==> config.mk <==
export PLATFORM = asap7
export DESIGN_NAME = rr_arb8_dec_flat
export DESIGN_NICKNAME = d
export VERILOG_FILES = /design/src/rtl/rr_arb8_dec_pkg.sv /design/src/rtl/rr_arb8_dec_if.sv /design/src/rtl/rr_arb8_dec_onehot.sv /design/src/rtl/rr_arb8_dec.sv /design/src/flat_wrapper.sv
export SDC_FILE = /design/constraint.sdc
export NUM_CORES = 1
export LEC_CHECK = 0
export ABC_AREA = 1
export BUFFER_PORTS_ARGS = -buffer_cell BUFx2_ASAP7_75t_R
export CAP_MARGIN = 20
export CORE_UTILIZATION = 45
export CORNER = TC
export DETAILED_ROUTE_END_ITERATION = 10
export PLACE_DENSITY = 0.68
export REMOVE_ABC_BUFFERS = 1
export SLEW_MARGIN = 20
export SYNTH_ARGS = -nofsm -noshare
export SYNTH_HDL_FRONTEND = slang
export SYNTH_HIERARCHICAL = 1
export SYNTH_MINIMUM_KEEP_SIZE = 0
export SYNTH_SLANG_ARGS = --single-unit
==> constraint.sdc <==
# times in ps, capacitances in fF
create_clock -name clk -period 480 [get_ports clk]
set_input_delay 72 -clock clk [delete_from_list [all_inputs] [get_ports clk]]
set_output_delay 72 -clock clk [all_outputs]
set_load 5 [all_outputs]
==> src/rtl/rr_arb8_dec_pkg.sv <==
// Shared definitions for the 8-way round-robin arbiter slice.
//   NUM_REQ          number of requesters
//   IDX_W            width of a requester index
//   arb_state_e      arbiter FSM states (IDLE, OWN)
//   DEFAULT_TIMEOUT  default watchdog hold limit in cycles
//   DEFAULT_CNT_W    default hold-counter width (2**CNT_W > TIMEOUT)
package rr_arb8_dec_pkg;

    localparam int NUM_REQ         = 8;
    localparam int IDX_W           = 3;
    localparam int DEFAULT_TIMEOUT = 16;
    localparam int DEFAULT_CNT_W   = 5;

    typedef enum logic {
        IDLE = 1'b0,
        OWN  = 1'b1
    } arb_state_e;

endpackage

==> src/rtl/rr_arb8_dec_if.sv <==
// Requester/arbiter bundle for rr_arb8_dec.
//   req        requester -> arbiter, request vector
//   gnt        arbiter -> requester, one-hot grant (zero when no owner)
//   gnt_idx    arbiter -> datapath, owner index (valid with gnt_valid)
//   gnt_valid  arbiter -> requester, an owner currently holds the grant
//   timeout    arbiter -> requester, 1-cycle pulse on watchdog revocation
// Modports: master = requester side, slave = arbiter side.
interface rr_arb8_dec_if;
    import rr_arb8_dec_pkg::*;

    logic [NUM_REQ-1:0] req;
    logic [NUM_REQ-1:0] gnt;
    logic [IDX_W-1:0]   gnt_idx;
    logic               gnt_valid;
    logic               timeout;

    modport master (output req, input gnt, input gnt_idx, input gnt_valid, input timeout);
    modport slave  (input req, output gnt, output gnt_idx, output gnt_valid, output timeout);

endinterface

==> src/rtl/rr_arb8_dec_onehot.sv <==
// onehot_dec3: combinational 3-to-8 one-hot decoder (onehot = 1 << idx).
//   idx     in   3  index to decode
//   onehot  out  8  decoded one-hot vector
module onehot_dec3
    import rr_arb8_dec_pkg::*;
(
    input  logic [IDX_W-1:0]   idx,
    output logic [NUM_REQ-1:0] onehot
);

    assign onehot = NUM_REQ'(1) << idx;

endmodule

==> src/rtl/rr_arb8_dec.sv <==
// rr_arb8_dec: 8-way round-robin arbiter with registered one-hot grant.
//   clk   in  clock, rising edge
//   rst   in  asynchronous active-high reset
//   bus   slave modport of rr_arb8_dec_if (req in; gnt, gnt_idx, gnt_valid, timeout out)
// An owner keeps the grant until it drops its request; every handover passes
// through one IDLE cycle with gnt=0. After owner k releases, the search starts
// at k+1 so k has lowest priority next time.
// Optional feature: define GRANT_TIMEOUT_EN to add a hold watchdog that revokes
// a grant after TIMEOUT cycles and pulses timeout. Without it timeout is tied 0.
module rr_arb8_dec
    import rr_arb8_dec_pkg::*;
#(
    parameter int TIMEOUT = DEFAULT_TIMEOUT,
    parameter int CNT_W   = DEFAULT_CNT_W
)(
    input  logic            clk,
    input  logic            rst,
    rr_arb8_dec_if.slave    bus
);

    // Reject configurations the hold counter cannot represent.
    if (TIMEOUT < 2 || TIMEOUT > 31 || (2 ** CNT_W) <= TIMEOUT) begin : g_cfg_check
        $error("rr_arb8_dec: illegal TIMEOUT/CNT_W combination");
    end

    arb_state_e         state_q, state_d;
    logic [IDX_W-1:0]   ptr_q, ptr_d;
    logic [IDX_W-1:0]   idx_q, idx_d;
    logic               valid_q, valid_d;
    logic               timeout_q, timeout_d;
    logic [NUM_REQ-1:0] gnt_q, gnt_dec;

`ifdef GRANT_TIMEOUT_EN
    logic [CNT_W-1:0]   cnt_q, cnt_d;
`endif

    logic [2*NUM_REQ-1:0] req_dbl;
    logic [NUM_REQ-1:0]   req_rot;
    logic [IDX_W-1:0]     win_off;
    logic [IDX_W-1:0]     win_idx;

    // Rotate req so bit i is requester (ptr+i) mod 8, find the lowest set bit,
    // then map the offset back to an absolute index with 3-bit wraparound.
    always_comb begin
        req_dbl = {bus.req, bus.req};
        req_rot = req_dbl[ptr_q +: NUM_REQ];
        win_off = '0;
        for (int i = NUM_REQ - 1; i >= 0; i--) begin
            if (req_rot[i]) begin
                win_off = IDX_W'(i);
            end
        end
        win_idx = ptr_q + win_off;
    end

    // Next-state logic. A release is checked before the watchdog so a normal
    // drop on the limit cycle never produces a timeout pulse.
    always_comb begin
        state_d   = state_q;
        ptr_d     = ptr_q;
        idx_d     = idx_q;
        valid_d   = valid_q;
        timeout_d = 1'b0;
`ifdef GRANT_TIMEOUT_EN
        cnt_d     = cnt_q;
`endif
        case (state_q)
            IDLE: begin
                if (bus.req != '0) begin
                    state_d = OWN;
                    idx_d   = win_idx;
                    valid_d = 1'b1;
`ifdef GRANT_TIMEOUT_EN
                    cnt_d   = '0;
`endif
                end
            end
            OWN: begin
                if (!bus.req[idx_q]) begin
                    state_d = IDLE;
                    valid_d = 1'b0;
                    ptr_d   = idx_q + IDX_W'(1);
                end
`ifdef GRANT_TIMEOUT_EN
                else if (cnt_q == CNT_W'(TIMEOUT - 1)) begin
                    state_d   = IDLE;
                    valid_d   = 1'b0;
                    timeout_d = 1'b1;
                    ptr_d     = idx_q + IDX_W'(1);
                end
                else begin
                    cnt_d = cnt_q + CNT_W'(1);
                end
`endif
            end
            default: begin
                state_d = IDLE;
                valid_d = 1'b0;
            end
        endcase
    end

    // Decode the next owner index; gating with valid_d keeps gnt at zero in IDLE.
    onehot_dec3 u_dec (
        .idx    (idx_d),
        .onehot (gnt_dec)
    );

    always_ff @(posedge clk or posedge rst) begin
        if (rst) begin
            state_q   <= IDLE;
            ptr_q     <= '0;
            idx_q     <= '0;
            valid_q   <= 1'b0;
            timeout_q <= 1'b0;
            gnt_q     <= '0;
        end else begin
            state_q   <= state_d;
            ptr_q     <= ptr_d;
            idx_q     <= idx_d;
            valid_q   <= valid_d;
            timeout_q <= timeout_d;
            gnt_q     <= gnt_dec & {NUM_REQ{valid_d}};
        end
    end

`ifdef GRANT_TIMEOUT_EN
    always_ff @(posedge clk or posedge rst) begin
        if (rst) begin
            cnt_q <= '0;
        end else begin
            cnt_q <= cnt_d;
        end
    end
`endif

    assign bus.gnt       = gnt_q;
    assign bus.gnt_idx   = idx_q;
    assign bus.gnt_valid = valid_q;
    assign bus.timeout   = timeout_q;

endmodule
==> src/flat_wrapper.sv <==
// flat-port wrapper written by rule: the top's interface ports become plain ports
module rr_arb8_dec_flat import rr_arb8_dec_pkg::*;
#(
    parameter int TIMEOUT = DEFAULT_TIMEOUT,
    parameter int CNT_W   = DEFAULT_CNT_W
)
  (clk, rst, bus_req, bus_gnt, bus_gnt_idx, bus_gnt_valid, bus_timeout);
  rr_arb8_dec_if bus_i ();
  input  logic clk;
  input  logic rst;
  input wire logic [$bits(bus_i.req)-1:0] bus_req;
  output wire logic [$bits(bus_i.gnt)-1:0] bus_gnt;
  output wire logic [$bits(bus_i.gnt_idx)-1:0] bus_gnt_idx;
  output wire logic [$bits(bus_i.gnt_valid)-1:0] bus_gnt_valid;
  output wire logic [$bits(bus_i.timeout)-1:0] bus_timeout;
  assign bus_i.req = bus_req;
  assign bus_gnt = bus_i.gnt;
  assign bus_gnt_idx = bus_i.gnt_idx;
  assign bus_gnt_valid = bus_i.gnt_valid;
  assign bus_timeout = bus_i.timeout;
  rr_arb8_dec #(.TIMEOUT(TIMEOUT), .CNT_W(CNT_W)) u_core (.clk(clk), .rst(rst), .bus(bus_i));
endmodule
==> results.cfg <==
[min_path]
hp-class = input port to asynchronous set/reset pin

[synthesis]
synth.distinct_cells = 33
avgSynthCellArea_um2 = 0.123
ys_ff_latch = 16
ys_warn_count = 34
syn-cell-area_um2 = 28.0
synthCells = 227
yosysSeqAreaShare = 0.217

[worst_setup_path]
critPathCaptureType = flop
cp.required_ps = 507
cp_num_buf_inv = 4
cp_max_fo = 7
crit_family = simple AND/OR/NAND/NOR gates
cp_slowest_stage_delay_ps = 64
worst_setup_path_start_kind = flop
critPathSlowestCell = DFFASRHQNx1
critPathArrivalTime_ps = 501
crit_chain = BUFx10 > BUFx12f > NAND2x2 > AND3x4 > OAI21x1 > NAND2x1 > INVx1 > OA211x2 > OA211x2 > FAx1 > NOR2x1 > AO21x1 > BUFx6f > AND3x4 > AND2x4
crit_type = flop to flop

[power]
p_leak_nw = 23.8
cellPowerDensity_mw_per_mm2 = 18100
peakVddDrop_mv = 3.45

[sta]
tns_ps = 0
timing.final.crit_period_ps = 474
report.final.slew_viol_count = 0
post-route-period-util = 0.988
timing.fmax_ghz = 2.11
hold_violations = 0
finalWorstSetupSlack_ps = 5.97
setup_viol = 0
fin_skew_ps = 3.03
rsz0062_at_grt = true
worst_pin_slew_ps = 131
slew_headroom = 0.590

[clocking]
cts_sinks = 16
cts_buffers = 3
clk_path_buf_depth = 2
htree_levels = 1
clk_pin_slew_ps = 27
cts_hold_buffers = 0
cts.root.buffer_cell = BUFx2
clock_latency_ps = 43
cts_tree = built

[finish]
stdcell_area_um2 = 33.5
drive_above_1_share = 0.343
final_common_cell = NAND2x1
final_nets = 292
mostFrequentLayoutCells = 34 x NAND2x1, 32 x AOI21x1, 29 x INVx1
area_growth_pct = 19.8
insertedDiodeCount = 0

[placed_design]
gp_congestion = 0.526
numPortBuffers = 21
placed_cell_area_um2 = 30.8
dpl.hpwl_um = 399
pre_cts_slack_ps = -3.75

[die]
chipWidth_um = 9.89
rows = 28
core_um2 = 59.2
dieArea_um2 = 97.8
ioPinCount = 23
die_h_um = 9.89
start_util = 0.473

[global_route]
overflow = 0
grt_max_degree = 18
grt_usage = 0.0633
grt_pass1_wl_um = 814
grt_pass1_vias = 1768

[routing]
routed_wl_um = 509
vias = 2021
ant_nets = 0
drc_errors = 0
dr.pass1.iters = 4
wl_per_cell_um = 1.51
via_per_inst = 6.01
drt_iter0_drc = 47

[outcome]
outcome = finished, final reports clean

[flow_run]
cap_violations = 0
==> stage by stage <==
step           power (W)  utilization  instances  hold WS (ps)
2_1_floorplan   0.000459            -        229          61.9
5_1_grt         0.000632        0.567        336          57.6
3_3_place_gp    0.000534        0.520        317          64.1
6_report        0.000607        0.567        336          54.7
3_5_place_dp    0.000534        0.520        317          65.6
4_1_cts         0.000568        0.533        325          54.8
==> flip-flops by register name (all words and copies together) (netlist names) <==
register,count
u_core/ptr_q,3
u_core/bus.gnt,8
u_core/bus.gnt_valid,1
u_core/bus.gnt_idx,3
u_core/state_q,1
==> synthesized netlist by cell type <==
cell | instances | area (um^2)
AND3x4 | 1 | 0.204
AND3x1 | 5 | 0.437
OAI21x1 | 20 | 2.33
BUFx4 | 1 | 0.102
NOR3x1 | 1 | 0.160
AO21x1 | 9 | 0.787
AND4x1 | 1 | 0.102
OA211x2 | 2 | 0.233
XOR2x2 | 3 | 0.481
XOR2x1 | 1 | 0.175
DFFASRHQNx1 | 16 | 6.07
NOR2x1 | 8 | 0.700
BUFx2 | 2 | 0.146
INVx2 | 4 | 0.233
INVx1 | 30 | 1.31
INVx6 | 2 | 0.233
NOR3x2 | 7 | 2.04
NAND3x1 | 1 | 0.160
FAx1 | 1 | 0.204
OR4x1 | 2 | 0.204
INVx8 | 1 | 0.146
TIEHIx1 | 1 | 0.0437
AOI21x1 | 32 | 3.73
BUFx12f | 5 | 1.31
INVx5 | 1 | 0.102
BUFx6f | 3 | 0.437
TIELOx1 | 1 | 0.0437
NAND2x2 | 1 | 0.146
BUFx3 | 2 | 0.175
AND5x1 | 1 | 0.117
OR3x1 | 8 | 0.700
AND2x2 | 11 | 0.962
NAND2x1 | 43 | 3.76
==> routing by layer <==
layer / track usage / vias up / wire (um)
M1: - / 805 / -
M2: 0.162 / 1106 / 210
M3: 0.117 / 88 / 244
M4: 0.0161 / 22 / 38
M5: 0.0134 / 0 / 15
M6: 0 / 0 / 0
M7: 0 / - / 0
==> cell families after synthesis <==
family          after synthesis  synth area share
simple gates                 90             0.346
fa+ha+maj                     1           0.00729
xor+xnor                      4            0.0234
other cells                   2           0.00313
buf+inv                      51             0.150
flops                        16             0.217
compound gates               63             0.253
==> layout make-up <==
cell class	count	area, um^2
Clock buffer	4	0.394
Fill cell	330	25.6
Inverter	38	2.04
Multi-Input combinational cell	158	18.5
Sequential cell	16	6.07
Tap cell	56	1.63
Tie cell	17	0.744
Timing Repair Buffer	47	4.21
==> path summary, 6_finish.rpt <==
check | startpoint | to | slack (ps) | depth (start not counted)
worst max-delay path | u_core/ptr_q[0] | u_core/bus.gnt[7] | 6 | 15
worst min-delay path | rst | u_core/bus.gnt[1] | 55 | 2
worst max register to register | u_core/ptr_q[0] | u_core/bus.gnt[7] | 6 | 15
worst min register to register | u_core/state_q | u_core/state_q | 65 | 1
max in group asynchronous | rst | u_core/ptr_q[1] | 397 | 2
min in group clk | u_core/state_q | u_core/state_q | 65 | 1
==> where the power goes <==
group / switching (W) / internal, W / leakage [nW]
Clock: 0.0000118 / 0.0000134 / 0.443
Combinational: 0.000306 / 0.000204 / 20.8
Sequential: 0.0000119 / 0.0000591 / 2.55
Total: 0.000330 / 0.000277 / 23.8
==> timing repair <==
action | 4_1_cts | 5_1_grt
pin swaps | 0 | 16
setup buffers | 4 | 11
gates resized for setup | 1 | 17
endpoints found under the setup margin | 6 | 8
No activity file was read; power rests on OpenSTA's default activity.
